File: config.mk
export PLATFORM = ihp-sg13g2
export DESIGN_NAME = vq18_sort_ctrl
export DESIGN_NICKNAME = d
export VERILOG_FILES = /design/src/rtl/vq18_sort_ctrl.sv
export SDC_FILE = /design/constraint.sdc
export NUM_CORES = 1
export LEC_CHECK = 0
export BUFFER_PORTS_ARGS = -buffer_cell sg13g2_buf_4
export CAP_MARGIN = 40
export CORE_MARGIN = 22
export CORE_UTILIZATION = 43
export DETAILED_ROUTE_END_ITERATION = 6
export GPL_ROUTABILITY_DRIVEN = 1
export PLACE_DENSITY_LB_ADDON = 0.3
export SETUP_SLACK_MARGIN = 0.1
export SLEW_MARGIN = 20
export SYNTH_ARGS = -nofsm -noshare
export SYNTH_HDL_FRONTEND = slang
export SYNTH_SLANG_ARGS = --single-unit
File: constraint.sdc
create_clock -name clk -period 1.7 [get_ports clk]
set_input_delay 0.34 -clock clk [delete_from_list [all_inputs] [get_ports clk]]
set_output_delay 0.34 -clock clk [all_outputs]
set_load 0.01 [all_outputs]
File: src/rtl/vq18_sort_ctrl.sv
// ---------------------------------------------------------------------------
// vq18_sort_ctrl
//
// Purpose:
//   Sorts a vector of NEL signed W-bit VQ elements into ascending order with
//   an odd-even transposition network that runs one pass per clock. Each
//   element carries its original lane address through the sort, so the
//   caller gets both the ordered values and the lane each value came from.
//   Ties never swap, so equal values keep their original relative order.
//
// Ports:
//   clk    in   1       single clock; all state changes on the rising edge
//   rst_n  in   1       asynchronous active-low reset
//   Start  in   1       sort request; accepted only in IDLE (pulse or level)
//   Din    in   NEL*W   signed input elements, lane i at [i*W +: W]
//   Busy   out  1       high while a sort is in progress
//   Done   out  1       one-cycle pulse when Dout/Ado carry a new result
//   Dout   out  NEL*W   sorted values, ascending; lane NEL-1 holds the max
//   Ado    out  NEL*5   original lane address of each Dout lane
//
// Configuration:
//   VQ18_EARLY_EXIT_EN  when defined, the sort stops as soon as two
//                       consecutive passes make no swap (minimum 2 passes).
//                       When undefined, exactly NEL passes are always run
//                       and no swap tracking is built. Results are identical.
// ---------------------------------------------------------------------------
module vq18_sort_ctrl #(
    parameter int NEL = 18,
    parameter int W   = 8
) (
    input  logic             clk,
    input  logic             rst_n,
    input  logic             Start,
    input  logic [NEL*W-1:0] Din,
    output logic             Busy,
    output logic             Done,
    output logic [NEL*W-1:0] Dout,
    output logic [NEL*5-1:0] Ado
);

    typedef enum logic [1:0] {
        IDLE = 2'd0,
        SORT = 2'd1,
        DONE = 2'd2
    } state_t;

    state_t state;
    state_t state_nxt;

    logic signed [W-1:0] val     [NEL];
    logic signed [W-1:0] val_nxt [NEL];
    logic        [4:0]   adr     [NEL];
    logic        [4:0]   adr_nxt [NEL];
    logic        [5:0]   pass_cnt;

`ifdef VQ18_EARLY_EXIT_EN
    logic swap_any;
    logic prev_clean;
`endif

    // One transposition pass over the working array. Even passes pair lanes
    // (0,1),(2,3)...; odd passes pair (1,2),(3,4)... so the end lanes rest on
    // odd passes. The pair start parity matches the pass parity, which is
    // just bit 0 of the pass counter. Pairs within a pass never overlap, so
    // every pair can be resolved in parallel from the current array.
    always_comb begin
        val_nxt = val;
        adr_nxt = adr;
`ifdef VQ18_EARLY_EXIT_EN
        swap_any = 1'b0;
`endif
        for (int k = 0; k < NEL - 1; k++) begin
            if (k[0] == pass_cnt[0]) begin
                if (val[k+1] < val[k]) begin
                    val_nxt[k]   = val[k+1];
                    val_nxt[k+1] = val[k];
                    adr_nxt[k]   = adr[k+1];
                    adr_nxt[k+1] = adr[k];
`ifdef VQ18_EARLY_EXIT_EN
                    swap_any     = 1'b1;
`endif
                end
            end
        end
    end

    // State register.
    always_ff @(posedge clk or negedge rst_n) begin
        if (!rst_n) begin
            state <= IDLE;
        end else begin
            state <= state_nxt;
        end
    end

    // Next-state logic. A sort always ends after NEL passes; with early exit
    // it may also end once a clean pass follows another clean pass, since an
    // even and an odd pass with no swaps together prove the array is sorted.
    // DONE lasts one cycle and always returns to IDLE, so Start arriving in
    // SORT or DONE is simply never looked at.
    always_comb begin
        state_nxt = state;
        case (state)
            IDLE: begin
                if (Start) begin
                    state_nxt = SORT;
                end
            end
            SORT: begin
                if (pass_cnt == 6'(NEL - 1)) begin
                    state_nxt = DONE;
                end
`ifdef VQ18_EARLY_EXIT_EN
                else if (!swap_any && prev_clean) begin
                    state_nxt = DONE;
                end
`endif
            end
            DONE: begin
                state_nxt = IDLE;
            end
            default: begin
                state_nxt = IDLE;
            end
        endcase
    end

    // Datapath and registered outputs. Busy follows the SORT state one cycle
    // late so it rises the cycle after Start is taken and drops in the same
    // cycle Done pulses; that leaves the Done cycle free to accept a held
    // Start. Dout/Ado are only written from DONE, so intermediate passes are
    // never visible and the previous result holds throughout a new sort.
    always_ff @(posedge clk or negedge rst_n) begin
        if (!rst_n) begin
            Busy     <= 1'b0;
            Done     <= 1'b0;
            Dout     <= '0;
            Ado      <= '0;
            pass_cnt <= '0;
            for (int i = 0; i < NEL; i++) begin
                val[i] <= '0;
                adr[i] <= '0;
            end
`ifdef VQ18_EARLY_EXIT_EN
            prev_clean <= 1'b0;
`endif
        end else begin
            Done <= 1'b0;
            Busy <= (state == SORT);
            case (state)
                IDLE: begin
                    if (Start) begin
                        pass_cnt <= '0;
                        for (int i = 0; i < NEL; i++) begin
                            val[i] <= Din[i*W +: W];
                            adr[i] <= 5'(i);
                        end
`ifdef VQ18_EARLY_EXIT_EN
                        prev_clean <= 1'b0;
`endif
                    end
                end
                SORT: begin
                    val      <= val_nxt;
                    adr      <= adr_nxt;
                    pass_cnt <= pass_cnt + 6'd1;
`ifdef VQ18_EARLY_EXIT_EN
                    prev_clean <= !swap_any;
`endif
                end
                DONE: begin
                    Done <= 1'b1;
                    for (int i = 0; i < NEL; i++) begin
                        Dout[i*W +: W] <= val[i];
                        Ado[i*5 +: 5]  <= adr[i];
                    end
                end
                default: begin
                end
            endcase
        end
    end

endmodule
File: ihp-sg13g2_excerpts/config.mk
# From ihp-sg13g2/config.mk (excerpt)
# A value set with ?= is a default, which the design's own settings replace.
export DONT_USE_CELLS += \
sg13g2_lgcp_1 \
sg13g2_sighold \
sg13g2_slgcp_1 \
sg13g2_dfrbp_2
export IO_PLACER_V ?= Metal2
export IO_PLACER_H ?= Metal3
export CORE_MARGIN ?= 17.5
export PLACE_DENSITY ?= 0.65
export MIN_ROUTING_LAYER    ?= Metal2
export MAX_ROUTING_LAYER    ?= Metal5
File: ihp-sg13g2_excerpts/tech.lef
# From ihp-sg13g2/lef/sg13g2_tech.lef (excerpt)
LAYER Metal2
  TYPE ROUTING ;
  DIRECTION VERTICAL ;
  PITCH 0.48 ;
  WIDTH 0.20 ;
END Metal2
LAYER Metal3
  TYPE ROUTING ;
  DIRECTION HORIZONTAL ;
  PITCH 0.42 ;
  WIDTH 0.20 ;
END Metal3
LAYER Metal4
  TYPE ROUTING ;
  DIRECTION VERTICAL ;
  PITCH 0.48 ;
  WIDTH 0.20 ;
END Metal4
LAYER Metal5
  TYPE ROUTING ;
  DIRECTION HORIZONTAL ;
  PITCH 0.42 ;
  WIDTH 0.20 ;
END Metal5
# From ihp-sg13g2/lef/sg13g2_stdcell.lef (excerpt)
SITE CoreSite
  CLASS CORE ;
  SIZE 0.48 BY 3.78 ;
END CoreSite
File: ihp-sg13g2_excerpts/setRC.tcl
# From ihp-sg13g2/setRC.tcl (excerpt)
# Resistance in kohm and capacitance in pF, per um of wire. Final timing uses extracted values instead.
set_layer_rc -layer Metal2 -resistance 2.53519E-03 -capacitance 1.69121E-04
set_layer_rc -layer Metal3 -resistance 1.54329E-03 -capacitance 1.82832E-04
set_layer_rc -layer Metal4 -resistance 6.31424E-04 -capacitance 1.66454E-04
set_layer_rc -layer Metal5 -resistance 6.84051E-04 -capacitance 8.57431E-05
set_wire_rc -signal -resistance 2.07259E-03 -capacitance 1.73072E-04
set_wire_rc -clock -resistance 2.48603E-03 -capacitance 1.44812E-04
File: ihp-sg13g2_excerpts/cells.lib
/* Parts of the Liberty data used for synthesis and timing (excerpt, values as in the source). It
   holds, for a selection of cell families, the type with the most total area after synthesis of run
   1. It also covers part of the worst setup path after layout of run 1. Some of that path's arcs
   have their delay table, with only the index points near the path's slews and loads. Of an arc's
   conditions, only those that set its delay on the path are kept. Other cells, attributes and
   tables are omitted. */
/* ihp-sg13g2/lib/sg13g2_stdcell_typ_1p20V_25C.lib */
library (sg13g2_stdcell_typ_1p20V_25C) {
  delay_model : table_lookup;
  capacitive_load_unit (1,pf);
  leakage_power_unit : "1pW";
  time_unit : "1ns";
  voltage_unit : "1V";
  nom_temperature : 25;
  nom_voltage : 1.2;
  operating_conditions (sg13g2_stdcell_typ_1p20V_25C) {
    process : 1;
    temperature : 25;
    voltage : 1.2;
  }
  lu_table_template (TIMING_DELAY_7x7ds1) {
    variable_1 : input_net_transition;
    variable_2 : total_output_net_capacitance;
  }
  cell (sg13g2_a21o_1) {
    area : 12.7008;
    pin (X) {
      direction : "output";
      function : "((A1*A2)+B1)";
      max_capacitance : 0.3;
      timing () {
        related_pin : "A1";
        timing_sense : positive_unate;
        timing_type : combinational;
        when : "!B1";
        cell_rise (TIMING_DELAY_7x7ds1) {
          index_1 ("0.0186, 0.0966, 0.174");
          index_2 ("0.001, 0.0234");
          values ( \
            "0.0807687, 0.15146", \
            "0.116643, 0.187459", \
            "0.142067, 0.214006" \
          );
        }
      }
    }
    pin (A1) {
      direction : "input";
      capacitance : 0.00271758;
    }
    pin (A2) {
      direction : "input";
      capacitance : 0.00280734;
    }
    pin (B1) {
      direction : "input";
      capacitance : 0.00263163;
    }
  }
  cell (sg13g2_buf_2) {
    area : 9.072;
    pin (X) {
      direction : "output";
      function : "A";
      max_capacitance : 0.6;
      timing () {
        related_pin : "A";
        timing_sense : positive_unate;
        timing_type : combinational;
        cell_rise (TIMING_DELAY_7x7ds1) {
          index_1 ("0.0186, 0.0966");
          index_2 ("0.001, 0.0468, 0.078");
          values ( \
            "0.0560683, 0.126202, 0.169967", \
            "0.0935084, 0.164723, 0.20844" \
          );
        }
      }
    }
    pin (A) {
      direction : "input";
      capacitance : 0.00261926;
    }
  }
  cell (sg13g2_dfrbpq_1) {
    area : 48.9888;
    cell_leakage_power : 510.516;
    pin (Q) {
      direction : "output";
      function : "IQ";
      max_capacitance : 0.3;
      timing () {
        related_pin : "CLK";
        timing_sense : non_unate;
        timing_type : rising_edge;
        cell_rise (TIMING_DELAY_7x7ds1) {
          index_1 ("0.0186, 0.0966, 0.174");
          index_2 ("0.001, 0.0234, 0.039");
          values ( \
            "0.156312, 0.221556, 0.264872", \
            "0.193883, 0.259702, 0.303134", \
            "0.219552, 0.28525, 0.328671" \
          );
        }
      }
    }
    pin (CLK) {
      direction : "input";
      capacitance : 0.00276968;
    }
    pin (D) {
      direction : "input";
      capacitance : 0.00141962;
    }
    pin (RESET_B) {
      direction : "input";
      capacitance : 0.00508666;
    }
    ff (IQ,IQN) {
      clear : "RESET_B'";
      clocked_on : "CLK";
      next_state : "D";
    }
  }
  cell (sg13g2_mux2_1) {
    area : 18.144;
    cell_leakage_power : 246.339;
    pin (X) {
      direction : "output";
      function : "(!S*A0)+(S*A1)";
      max_capacitance : 0.3;
    }
    pin (A0) {
      direction : "input";
      capacitance : 0.00278055;
    }
    pin (A1) {
      direction : "input";
      capacitance : 0.00288461;
    }
    pin (S) {
      direction : "input";
      capacitance : 0.00505031;
    }
  }
  cell (sg13g2_nand2_1) {
    area : 7.2576;
    cell_leakage_power : 81.2456;
    pin (Y) {
      direction : "output";
      function : "!(A*B)";
      max_capacitance : 0.3;
    }
    pin (A) {
      direction : "input";
      capacitance : 0.00288593;
    }
    pin (B) {
      direction : "input";
      capacitance : 0.00297812;
    }
  }
  cell (sg13g2_nand2b_2) {
    area : 14.5152;
    pin (Y) {
      direction : "output";
      function : "!(!A_N*B)";
      max_capacitance : 0.6;
      timing () {
        related_pin : "A_N";
        timing_sense : positive_unate;
        timing_type : combinational;
        cell_rise (TIMING_DELAY_7x7ds1) {
          index_1 ("0.0186, 0.0966, 0.174");
          index_2 ("0.001, 0.0468, 0.078");
          values ( \
            "0.0679004, 0.13623, 0.179769", \
            "0.107314, 0.176272, 0.219833", \
            "0.133942, 0.204032, 0.247426" \
          );
        }
      }
    }
    pin (A_N) {
      direction : "input";
      capacitance : 0.00219968;
    }
    pin (B) {
      direction : "input";
      capacitance : 0.00561566;
    }
  }
  cell (sg13g2_nor3_2) {
    area : 16.3296;
    pin (Y) {
      direction : "output";
      function : "!(A+B+C)";
      max_capacitance : 0.6;
      timing () {
        related_pin : "B";
        timing_sense : negative_unate;
        timing_type : combinational;
        cell_fall (TIMING_DELAY_7x7ds1) {
          index_1 ("0.0186, 0.0966");
          index_2 ("0.001, 0.0468, 0.078");
          values ( \
            "0.0259962, 0.0790378, 0.113762", \
            "0.0530125, 0.125909, 0.163097" \
          );
        }
      }
    }
    pin (A) {
      direction : "input";
      capacitance : 0.00575969;
    }
    pin (B) {
      direction : "input";
      capacitance : 0.0057518;
    }
    pin (C) {
      direction : "input";
      capacitance : 0.00557185;
    }
  }
  cell (sg13g2_o21ai_1) {
    area : 9.072;
    cell_leakage_power : 126.64;
    pin (Y) {
      direction : "output";
      function : "!((A1+A2)*B1)";
      max_capacitance : 0.3;
      timing () {
        related_pin : "A1";
        timing_sense : negative_unate;
        timing_type : combinational;
        cell_rise (TIMING_DELAY_7x7ds1) {
          index_1 ("0.0186, 0.0966, 0.174");
          index_2 ("0.001, 0.0234, 0.039");
          values ( \
            "0.0668415, 0.223627, 0.330984", \
            "0.0953483, 0.256032, 0.363672", \
            "0.113884, 0.283765, 0.391799" \
          );
        }
      }
    }
    pin (A1) {
      direction : "input";
      capacitance : 0.00337155;
    }
    pin (A2) {
      direction : "input";
      capacitance : 0.0033406;
    }
    pin (B1) {
      direction : "input";
      capacitance : 0.00320963;
    }
  }
}
Cells and area after synthesis of run 1, for the excerpt's cell types
Instances and area
  dfrbpq_1: count 478, area 23416.6 um^2
  o21ai_1: count 506, area 4590.4 um^2
  nand2_1: count 407, area 2953.8 um^2
  mux2_1: count 135, area 2449.4 um^2
  buf_2: count 104, area 943.5 um^2
  a21o_1: count 51, area 647.7 um^2
  nor3_2: count 2, area 32.7 um^2
  types not in the excerpt (28): count 1582, area 14489.0 um^2
  all cells: count 3265, area 49523.3 um^2

Slew, load and delay along the final worst setup path of run 1
Loads are pin plus wire capacitance. Wire resistance can move a delay away from a plain table lookup.
Start of the path
  path type: reg-to-reg
  launch clock arrival: 0.3095 ns
Arcs
  dfrbpq_1: arc CLK -> Q, edge in and out rise -> rise, input wire delay 0.0000 ns, input slew 0.0244 ns, fanout 2, load 0.0066 pF, arc delay 0.1754 ns
  buf_2: arc A -> X, edge in and out rise -> rise, input wire delay 0.0000 ns, input slew 0.0373 ns, fanout 2, load 0.0084 pF, arc delay 0.0763 ns
  nand2b_2: arc A_N -> Y, edge in and out rise -> rise, input wire delay 0.0001 ns, input slew 0.0291 ns, fanout 3, load 0.0122 pF, arc delay 0.0899 ns
  a221oi_1: arc B1 -> Y, edge in and out rise -> fall, input wire delay 0.0001 ns, input slew 0.0416 ns, fanout 1, load 0.0049 pF, arc delay 0.0722 ns
  o21ai_1: arc A1 -> Y, edge in and out fall -> rise, input wire delay 0.0000 ns, input slew 0.0803 ns, fanout 1, load 0.0049 pF, arc delay 0.1174 ns
  nand3_1: arc A -> Y, edge in and out rise -> fall, input wire delay 0.0000 ns, input slew 0.0900 ns, fanout 1, load 0.0057 pF, arc delay 0.0982 ns
  a221oi_1: arc B2 -> Y, edge in and out fall -> rise, input wire delay 0.0001 ns, input slew 0.0795 ns, fanout 2, load 0.0170 pF, arc delay 0.2728 ns
  buf_1: arc A -> X, edge in and out rise -> rise, input wire delay 0.0002 ns, input slew 0.2688 ns, fanout 1, load 0.0042 pF, arc delay 0.1313 ns
  buf_1: arc A -> X, edge in and out rise -> rise, input wire delay 0.0000 ns, input slew 0.0362 ns, fanout 1, load 0.0045 pF, arc delay 0.0675 ns
  buf_1: arc A -> X, edge in and out rise -> rise, input wire delay 0.0000 ns, input slew 0.0284 ns, fanout 1, load 0.0042 pF, arc delay 0.0634 ns
  buf_2: arc A -> X, edge in and out rise -> rise, input wire delay 0.0000 ns, input slew 0.0272 ns, fanout 3, load 0.0225 pF, arc delay 0.0929 ns
  nor3_2: arc B -> Y, edge in and out rise -> fall, input wire delay 0.0004 ns, input slew 0.0556 ns, fanout 1, load 0.0036 pF, arc delay 0.0423 ns
  buf_2: arc A -> X, edge in and out fall -> fall, input wire delay 0.0000 ns, input slew 0.0664 ns, fanout 1, load 0.0083 pF, arc delay 0.0932 ns
  o21ai_1: arc A2 -> Y, edge in and out fall -> rise, input wire delay 0.0001 ns, input slew 0.0271 ns, fanout 1, load 0.0034 pF, arc delay 0.0787 ns
  buf_2: arc A -> X, edge in and out rise -> rise, input wire delay 0.0000 ns, input slew 0.0732 ns, fanout 5, load 0.0330 pF, arc delay 0.1311 ns
  a21o_1: arc A1 -> X, edge in and out rise -> rise, input wire delay 0.0010 ns, input slew 0.0772 ns, fanout 1, load 0.0026 pF, arc delay 0.1127 ns
End of the path
  arrival time: 2.0275 ns
  required time: 1.9157 ns
  slack: -0.1118 ns

==> impl_metrics.json, run 1 <==
{
  "io_pins": 383,
  "slew_headroom_pct": 85.1,
  "reg2reg_slack_ns": -0.11,
  "ff2ff_path_depth": 15,
  "numClockSinks": 478,
  "reg2reg_to": "adr[66]",
  "placed_cell_area_um2": 57300,
  "metal4_usage_pct": 0.360,
  "h-tree-depth": 4,
  "via_count": 27200,
  "min_path_type": "input port to flop",
  "grt_pass1_wl_um": 200000,
  "max_freq_mhz": 552,
  "pwr-share-comb_pct": 51.5,
  "ys_ff_latch": 478,
  "crit_start": "val[104]",
  "finalWorstSetupSlack_ns": -0.112,
  "switchingPower_mw": 24.4,
  "overflow": 0,
  "clk_pin_slew_ns": 0.02,
  "dp_hpwl_um": 109000,
  "routabilityCongestion": 0.579,
  "r2r-start": "val[104]",
  "cts_buffers": 77,
  "syn_to_final_growth_pct": 29.8,
  "viasPerCell": 6.56,
  "dp_cells": 3914,
  "swShare_pct": 34.7,
  "initial_core_util_pct": 43.4,
  "diodes": 0,
  "netlist_area_um2": 49500,
  "postSynthCellCount": 3265,
  "drcViolationCount": 0,
  "fin_crit_sh_pct": 107,
  "grt_setup_unrepaired": "true",
  "io_buffer_count": 382,
  "synth_area_leader_cell": "dfrbpq_1",
  "critical_path.max_fanout": 5,
  "yosysUniqueCellTypes": 35,
  "p_leak_nw": 3610,
  "p_seq_share_pct": 33.6,
  "metal2_usage_pct": 26.6,
  "crit_path_end": "adr[66]",
  "status": "finished, violations left",
  "violations": "max-fanout violations, negative setup slack",
  "worst_pin_slew_ns": 0.373,
  "drt_iter0_drc": 1766,
  "setup_violations": 38,
  "clk_latency_ns": 0.37,
  "synth_area_leaders": "dfrbpq_1, o21ai_1, nand2_1",
  "busiest_layer": "Metal2",
  "post-place-ws_ns": -0.0681,
  "cts_buffer_depth": 3,
  "die_x_um": 383,
  "routedWlPerCell_um": 33.2,
  "instances_no_fill": 4148,
  "peakVddDrop_v": 0.0240,
  "layout-drive-gt1-share_pct": 22.3,
  "gr-usage-metal3_pct": 20.4,
  "fin_worst_skew_ns": 0.0599,
  "p_int_mw": 45.9,
  "dieHeight_um": 383,
  "endpoint_kind": "flop",
  "finalHoldViolations": 0,
  "synth_seq_area_share_pct": 47.3,
  "cp-start-kind": "flop",
  "cap_violations": 0,
  "fin_area_um2": 64300,
  "syn-num-nets": 3412,
  "wl_um": 138000,
  "whs_ns": 0.239,
  "core_area_um2": 114000,
  "maxSlewViolCount": 0,
  "gr-usage-all-layers_pct": 11.7,
  "clockPowerShare_pct": 14.9,
  "drv_fanout": 1,
  "drt_pre_antenna_iters": 5,
  "power.density_nw_per_um2": 1090,
  "min_period_ns": 1.81,
  "syn_avg_cell_area_um2": 15.2,
  "taps": 0,
  "grt_antenna_before_repair": 0,
  "rows": 89,
  "yosys.area.top_type_share_pct": 47.3,
  "synth_warnings": 1,
  "worst_ep_required_time_ns": 1.92,
  "cts-root-buf": "buf_16",
  "nets": 4292,
  "die-area_um2": 147000,
  "grt_pass1_vias": 26800,
  "antenna_left": 0,
  "crit_arrival_ns": 2.03,
  "cts_tree": "built",
  "grt_max_degree": 17,
  "crit_type": "flop to flop"
}
## metrics by stage
step | util, % | power [mW] | TNS (ns)
floorplan | - | 42.8 | 0
global placement | 50.3 | 52.6 | -0.148
detailed placement | 50.3 | 53.0 | -1.03
CTS | 54.5 | 65.5 | -0.00191
global route | 56.4 | 73.9 | -8.97
finish | 56.4 | 70.3 | -1.37
## metal layers
| metal | part of all wire (%) | wire length, um |
|---|---|---|
| Metal4 | 4.8 | 6620 |
| Metal3 | 48 | 65500 |
| Metal2 | 48 | 65500 |
| Metal5 | 0.057 | 78 |
## power by group through the flow
stage / combinational, mW / clock (mW) / sequential [mW]
floorplan: 20.3 / 0 / 22.4
finish: 36.2 / 10.5 / 23.6
CTS: 31.5 / 10.5 / 23.5
global placement: 29.0 / 0 / 23.6
detailed placement: 29.4 / 0 / 23.6
global route: 39.1 / 10.9 / 23.9
## worst min path at each step
| stage | cells after the start | end | startpoint | slack (ns) |
|---|---|---|---|---|
| 4_1_cts | 3 | val[55] | Din[95] | 0.13 |
| 6_report | 3 | val[141] | Din[5] | 0.24 |
| 3_5_place_dp | 2 | adr[55] | adr[55] | 0.28 |
| 3_3_place_gp | 2 | adr[55] | adr[55] | 0.27 |
| 2_1_floorplan | 2 | adr[55] | adr[55] | 0.26 |
| 5_1_grt | 3 | val[46] | Din[102] | 0.04 |
## logic make-up (layout without fill, tap and decap cells)
logic type,Yosys count,count (layout),share of synthesized area [%]
buf+inv,620,1503,9.31
flops,478,478,47.3
simple gates,1003,1003,17.2
compound gates,1029,1029,21.3
mux,135,135,4.95
## cell type report
cell class                 instances  area (um^2)
clock buffer                      81         3670
fill                            6160        49700
timing repair buffer            1191        13500
sequential                       478        23500
clock inverter                     1         7.26
inverter                         230         1310
multi-input combinational       2167        22300
## placed cells by master (no fill, tap or decap), types with 14 or more instances in the layout
| cell type | instances |
|---|---|
| a21o_1 | 50 |
| a21oi_1 | 143 |
| a21oi_2 | 33 |
| a221oi_1 | 131 |
| a22oi_1 | 165 |
| and2_1 | 28 |
| and3_1 | 22 |
| buf_1 | 565 |
| buf_16 | 90 |
| buf_2 | 128 |
| buf_4 | 404 |
| buf_8 | 82 |
| dfrbpq_1 | 434 |
| dfrbpq_2 | 44 |
| inv_1 | 210 |
| inv_2 | 14 |
| mux2_1 | 135 |
| nand2_1 | 380 |
| nand2_2 | 28 |
| nand2b_1 | 83 |
| nand3_1 | 63 |
| nand4_1 | 21 |
| nor2_1 | 118 |
| nor2_2 | 26 |
| nor2b_1 | 42 |
| nor3_1 | 54 |
| nor3_2 | 24 |
| nor4_2 | 22 |
| o21ai_1 | 506 |
| or2_1 | 27 |
## registers in the layout (all words and copies together) (netlist names)
name      cells
pass_cnt      6
state         2
Busy          1
Dout        144
Done          1
val         144
Ado          90
adr          90
## critical path: stages (launching register included)
cell      delay (ns)
dfrbpq_1        0.18
buf_2           0.08
nand2b_2        0.09
a221oi_1        0.07
o21ai_1         0.12
nand3_1         0.10
a221oi_1        0.27
buf_1           0.13
buf_1           0.07
buf_1           0.06
buf_2           0.09
nor3_2          0.04
buf_2           0.09
o21ai_1         0.08
buf_2           0.13
a21o_1          0.11
## cell usage after synthesis (all sizes together)
cell type / number
nand2: 408
and4: 9
dfrbpq: 478
o21ai: 506
a21oi: 176
and2: 31
nor3: 78
nand3b: 13
nand4: 21
a22oi: 165
inv: 230
buf: 390
or4: 2
nor2b: 54
nand3: 63
or2: 28
nor2: 144
a21o: 51
and3: 22
a221oi: 131
nor4: 31
or3: 12
nand2b: 87
mux2: 135
## what timing repair did
item / in CTS / in global routing
pin swaps: 116 / 187
endpoints found under the setup margin: 189 / 215
hold endpoints to repair: 0 / 3
hold buffers: 0 / 3
setup buffers: 56 / 93
gates resized for setup: 136 / 237
cloned: 0 / 0
No activity file was read; power rests on OpenSTA's default activity.
==> run 2, diff against run 1 <==
--- a/config.mk
+++ b/config.mk
@@ -5,10 +5,12 @@
 export SDC_FILE = /design/constraint.sdc
 export NUM_CORES = 1
 export LEC_CHECK = 0
+export ABC_AREA = 1
 export BUFFER_PORTS_ARGS = -buffer_cell sg13g2_buf_4
 export CAP_MARGIN = 40
 export CORE_MARGIN = 22
 export CORE_UTILIZATION = 43
+export CTS_BUF_LIST = sg13g2_buf_2
 export DETAILED_ROUTE_END_ITERATION = 6
 export GPL_ROUTABILITY_DRIVEN = 1
 export PLACE_DENSITY_LB_ADDON = 0.3
==> impl_metrics.json, run 2 <==
{
  "status": "finished, violations left",
  "violations": "max-fanout violations",
  "gr-usage-all-layers_pct": 11.0,
  "syn-num-nets": 4085,
  "max_freq_mhz": 662,
  "metal4_usage_pct": 0.248,
  "crit_type": "flop to flop",
  "layout-drive-gt1-share_pct": 24.4,
  "pwr-share-comb_pct": 51.3,
  "busiest_layer": "Metal2",
  "initial_core_util_pct": 43.3,
  "die-area_um2": 164000,
  "final_cell_mix": "nand2_1, nor2_1, nand3_1, dfrbpq_1, buf_1",
  "core_area_um2": 130000,
  "critical_path.max_fanout": 8,
  "worst_ep_required_time_ns": 2.28,
  "setup_tns_ns": 0,
  "postSynthCellCount": 3938,
  "min_path_type": "input port to flop",
  "crit_arrival_ns": 2.09,
  "drv_fanout": 1,
  "wl_metal2_um": 71200,
  "finalWorstSetupSlack_ns": 0.189,
  "grt_pass1_wl_um": 214000,
  "grt_antenna_before_repair": 1,
  "clockPowerShare_pct": 8.5,
  "ys_ff_latch": 478,
  "layout.area.seq_um2": 23500,
  "min_period_ns": 1.51,
  "ff2ff_path_depth": 15,
  "drt_pre_antenna_iters": 5,
  "clk_latency_ns": 0.71,
  "slew_headroom_pct": 86.2,
  "wl_um": 142000,
  "routabilityCongestion": 0.546,
  "drt_iter0_drc": 1599,
  "dp_hpwl_um": 111000,
  "cts_tree": "built",
  "whs_ns": 0.130,
  "cap_violations": 0,
  "diodes": 0,
  "worst_pin_slew_ns": 0.346,
  "overflow": 0,
  "p_seq_share_pct": 40.2,
  "dp_cells": 4434,
  "fin_worst_skew_ns": 0.0383,
  "synth.most_common_cell": "nand2_1",
  "h-tree-depth": 5,
  "yosys.area.top_type_share_pct": 41.8,
  "post-place-ws_ns": -0.0179,
  "p_int_mw": 36.5,
  "synth_ff_type": "dfrbpq_1",
  "synth_area_leader_cell": "dfrbpq_1",
  "muxShareOfSynthArea_pct": 0.518,
  "finalHoldViolations": 0,
  "grt_max_degree": 17,
  "yosysUniqueCellTypes": 30,
  "fin_crit_sh_pct": 88.9,
  "synth_area_leaders": "dfrbpq_1, nand2_1, nand3_1",
  "swShare_pct": 41.5,
  "yosys.area_share.xor_xnor_pct": 0,
  "metal3WireLength_um": 65500,
  "maxSlewViolCount": 0,
  "power.density_nw_per_um2": 966,
  "dieHeight_um": 405,
  "fillCellCount": 7723,
  "synth_seq_area_share_pct": 41.8,
  "multi_input_area_um2": 24500,
  "synth_warnings": 1,
  "io_pins": 383,
  "nets": 4913,
  "clk_pin_slew_ns": 0.06,
  "grt_setup_unrepaired": "true",
  "rows": 95,
  "die_x_um": 405,
  "switchingPower_mw": 25.9,
  "peakVddDrop_v": 0.0759,
  "metal2_usage_pct": 26.0,
  "numClockSinks": 478,
  "instances_no_fill": 4821,
  "syn_avg_cell_area_um2": 14.2,
  "endpoint_kind": "flop",
  "biggestRegsByFlops": "Dout x144, val x144",
  "via_count": 29100,
  "yosys.area_share.simple_pct": 29.0,
  "routedWlPerCell_um": 29.5,
  "taps": 0,
  "viasPerCell": 6.04,
  "syn_to_final_growth_pct": 15.2,
  "p_leak_nw": 4460,
  "final_common_cell": "nand2_1",
  "cp-start-kind": "flop",
  "grt_pass1_vias": 29600,
  "holdPathStages": 5,
  "netlist_area_um2": 56100,
  "setup_violations": 0,
  "gr-usage-metal3_pct": 18.5,
  "synth-compound-area-share_pct": 14.2,
  "cts-root-buf": "buf_2",
  "synth_comb_area_leader": "simple AND/OR/NAND/NOR gates",
  "cts_buffers": 170,
  "synth_common_cells": "nand2_1, nor2_1, dfrbpq_1",
  "route.metal4.wl_um": 5390,
  "io_buffer_count": 382,
  "drcViolationCount": 0,
  "antenna_left": 0,
  "cts_buffer_depth": 4
}
run 2: cell count changes after synthesis, moves of 81 or more:
cell | previous run | this run
mux2_1 | 135 | 16
nor2_2 | 1 | 82
nand3_1 | 63 | 463
a21oi_1 | 174 | 363
a221oi_1 | 131 | 1
buf_1 | 249 | 142
buf_8 | 5 | 112
o21ai_1 | 506 | 258
nand2_2 | 1 | 141
nand2_1 | 407 | 605
nor2_1 | 143 | 536
run 2: layer usage:
metal | up-vias | part of all wire (%)
Metal2 | 13500 | 50
Metal4 | 8 | 3.8
Metal1 | 14900 | -
Metal3 | 755 | 46
Metal5 | - | 0.059
run 2: final timing paths:
path                              from  slack, ns           to
setup reg to reg               val[82]       0.19      val[85]
hold / removal                   Start       0.13     state[0]
max in group asynchronous        rst_n       0.80      Ado[26]
min in group asynchronous        rst_n       0.46      val[46]
hold reg to reg            pass_cnt[5]       0.30  pass_cnt[5]
setup / recovery               val[82]       0.19      val[85]
run 2: final cells by class:
type	count	share of cell area (%)
clock buffers	177	2.49
clock inverters	50	0.458
inverters	254	3.08
multi-input cells	2784	38.0
flip-flops and latches	478	36.4
repair buffers	1078	19.6
run 2: power by group through the flow:
| stage | sequential [mW] | clock (mW) | combinational, mW |
|---|---|---|---|
| after floorplan | 23.5 | 0 | 28.4 |
| after global placement | 25.2 | 0 | 30.6 |
| after detailed placement | 25.2 | 0 | 31.0 |
| after CTS | 25.0 | 5.31 | 31.4 |
| after global routing | 25.5 | 5.92 | 35.6 |
| final | 25.0 | 5.33 | 32.0 |
run 2: repair_timing:
item                                   CTS  global route
gates resized for setup                  1            66
setup endpoints to repair              133           126
hold buffers                           144             1
endpoints found under the hold margin  144            10
pin swaps                                0             4
setup buffers                            0            15
run 2: cells by family (layout without fill, tap and decap cells):
group	after synthesis	in the layout
AND/OR/NAND/NOR	1958	1958
AO/OA/AOI/OAI	810	810
buffers and inverters	676	1559
flip-flops	478	478
multiplexers	16	16
run 2: critical path, cell delays in order (launching register included):
cell,delay [ns]
dfrbpq_1,0.26
inv_4,0.07
a22oi_1,0.09
nand2_2,0.06
nand2_2,0.04
nand2_2,0.05
nand2_2,0.03
nand2_2,0.05
nand2_2,0.08
nand2_2,0.16
buf_1,0.13
buf_4,0.11
a21oi_2,0.07
nand2_1,0.07
nor2b_2,0.09
nor2_2,0.04
run 2: per-stage QoR:
step                power [mW]  util [%]  instance area (um^2)
CTS                       61.7      49.6                 64300
finish                    62.4      49.8                 64600
detailed placement        56.2      46.3                 60000
floorplan                 51.9         -                 56100
global route              67.0      49.8                 64600
global placement          55.8      46.3                 60000
==> run 3, diff against run 2 <==
--- a/config.mk
+++ b/config.mk
@@ -10,7 +10,6 @@
 export CAP_MARGIN = 40
 export CORE_MARGIN = 22
 export CORE_UTILIZATION = 43
-export CTS_BUF_LIST = sg13g2_buf_2
 export DETAILED_ROUTE_END_ITERATION = 6
 export GPL_ROUTABILITY_DRIVEN = 1
 export PLACE_DENSITY_LB_ADDON = 0.3
==> impl_metrics.json, run 3 (synthesized netlist as in run 2, its figures left out) <==
{
  "metal2_usage_pct": 25.2,
  "finalWorstSetupSlack_ns": 0.192,
  "grt_antenna_before_repair": 0,
  "overflow": 0,
  "cap_violations": 0,
  "numClockSinks": 478,
  "endpoint_kind": "flop",
  "grt_pass1_wl_um": 207000,
  "fin_crit_sh_pct": 88.7,
  "max_freq_mhz": 663,
  "maxSlewViolCount": 0,
  "grt_setup_unrepaired": "true",
  "cp_common_cell": "nand2_2",
  "setup_tns_ns": 0,
  "fin_worst_skew_ns": 0.0118,
  "routedWlPerCell_um": 30.5,
  "metal4_usage_pct": 0.156,
  "finalHoldViolations": 0,
  "antenna_left": 0,
  "busiest_layer": "Metal2",
  "cp_cell_sequence": "inv_8, o21ai_1, nand2_2, nand2_2, nand2_2, nand2_2, nand2_2, nand2_2, nand2_2, buf_4, buf_4, a21oi_2, nand2_1, nor2b_2, nor2_2",
  "crit_type": "flop to flop",
  "die_x_um": 405,
  "layout-drive-gt1-share_pct": 23.2,
  "worst_pin_slew_ns": 0.362,
  "cts-root-buf": "buf_16",
  "clk_pin_slew_ns": 0.03,
  "wl_um": 139000,
  "cts_tree": "built",
  "placed_cell_area_um2": 60000,
  "dp_hpwl_um": 111000,
  "violations": "max-fanout violations",
  "grt_pass1_vias": 28400,
  "worst_ep_required_time_ns": 1.92,
  "drcViolationCount": 0,
  "slowest_delay_ns": 0.26,
  "die-area_um2": 164000,
  "cp-start-kind": "flop",
  "final_cell_mix": "nand2_1, nor2_1, nand3_1, dfrbpq_1, buf_1",
  "grt_max_degree": 17,
  "slew_headroom_pct": 85.6,
  "initial_core_util_pct": 43.3,
  "gr-usage-metal3_pct": 18.2,
  "clk_latency_ns": 0.34,
  "io_buffer_count": 382,
  "fin_area_um2": 64100,
  "biggestRegsByFlops": "Dout x144, val x144",
  "slowest_stage": "dfrbpq_1",
  "status": "finished, violations left",
  "post-place-ws_ns": -0.0179,
  "viasPerCell": 6.19,
  "routabilityCongestion": 0.546,
  "min_period_ns": 1.51,
  "crit_arrival_ns": 1.73,
  "h-tree-depth": 4,
  "taps": 0,
  "final_common_cell": "nand2_1",
  "dp_cells": 4434,
  "via_count": 28100,
  "drt_pre_antenna_iters": 5,
  "core_area_um2": 130000,
  "drt_iter0_drc": 1407,
  "nets": 4690,
  "min_path_type": "input port to flop",
  "cts_buffers": 77,
  "cts_buffer_depth": 3,
  "gr-usage-all-layers_pct": 10.7,
  "cts-hold-fix-buffers": 0,
  "rows": 95,
  "drv_fanout": 1,
  "dieHeight_um": 405,
  "fillCellCount": 7681,
  "instances_no_fill": 4546,
  "setup_violations": 0,
  "syn_to_final_growth_pct": 14.3,
  "critical_path.max_fanout": 8,
  "diodes": 0,
  "io_pins": 383
}
-- run 3: changes by cell type in the layout (fill, tap and decap cells not counted), sizes merged --
| cell | before | now |
|---|---|---|
| buf | 1110 | 1029 |
| inv | 304 | 255 |
| dlygate4sd3 | 145 | 0 |
-- run 3: repair_timing --
item                       CTS  global route
resized for setup            1            49
setup endpoints to repair  125           107
pin swaps                    1             4
setup buffers                4            26
-- run 3: per-layer routing --
| layer | share of wire (%) | routed length, um |
|---|---|---|
| Metal2 | 50 | 69600 |
| Metal3 | 47 | 64500 |
| Metal4 | 3.2 | 4450 |
| Metal5 | 0.020 | 28 |
-- run 3: layout make-up --
type	instances	area, um^2	area share, %
Multi-Input combinational cell	2784	24500	38.3
Sequential cell	478	23500	36.6
Timing Repair Buffer	948	10400	16.3
Clock buffer	81	3670	5.73
Inverter	254	1980	3.09
Clock inverter	1	7.26	0.0113
-- run 3: worst paths after layout --
kind | from | end | slack [ns] | cells after the start
worst max-delay path | val[81] | val[85] | 0.19 | 15
max in group asynchronous | rst_n | Dout[81] | 0.83 | 4
min in group asynchronous | rst_n | Dout[33] | 0.47 | 2
worst min-delay path | Din[119] | val[31] | 0.22 | 3
worst min register to register | pass_cnt[5] | pass_cnt[5] | 0.30 | 1
worst max register to register | val[81] | val[85] | 0.19 | 15
-- run 3: through the flow --
stage               hold WS (ns)  util [%]
floorplan                  0.271         -
global placement           0.288      46.3
detailed placement         0.290      46.3
CTS                        0.159      49.2
global route               0.176      49.4
finish                     0.225      49.4
-- run 3: worst max-delay path, delay by kind of cell (launching register included) --
family	cells	cell delay (ns)
simple gates	10	0.68
buf+inv	3	0.27
flops	1	0.26
compound gates	2	0.18
Power of run 3 is left out: the tool's default activity adds up to more than one toggle a clock period on the data nets, which glitch-free logic cannot reach.
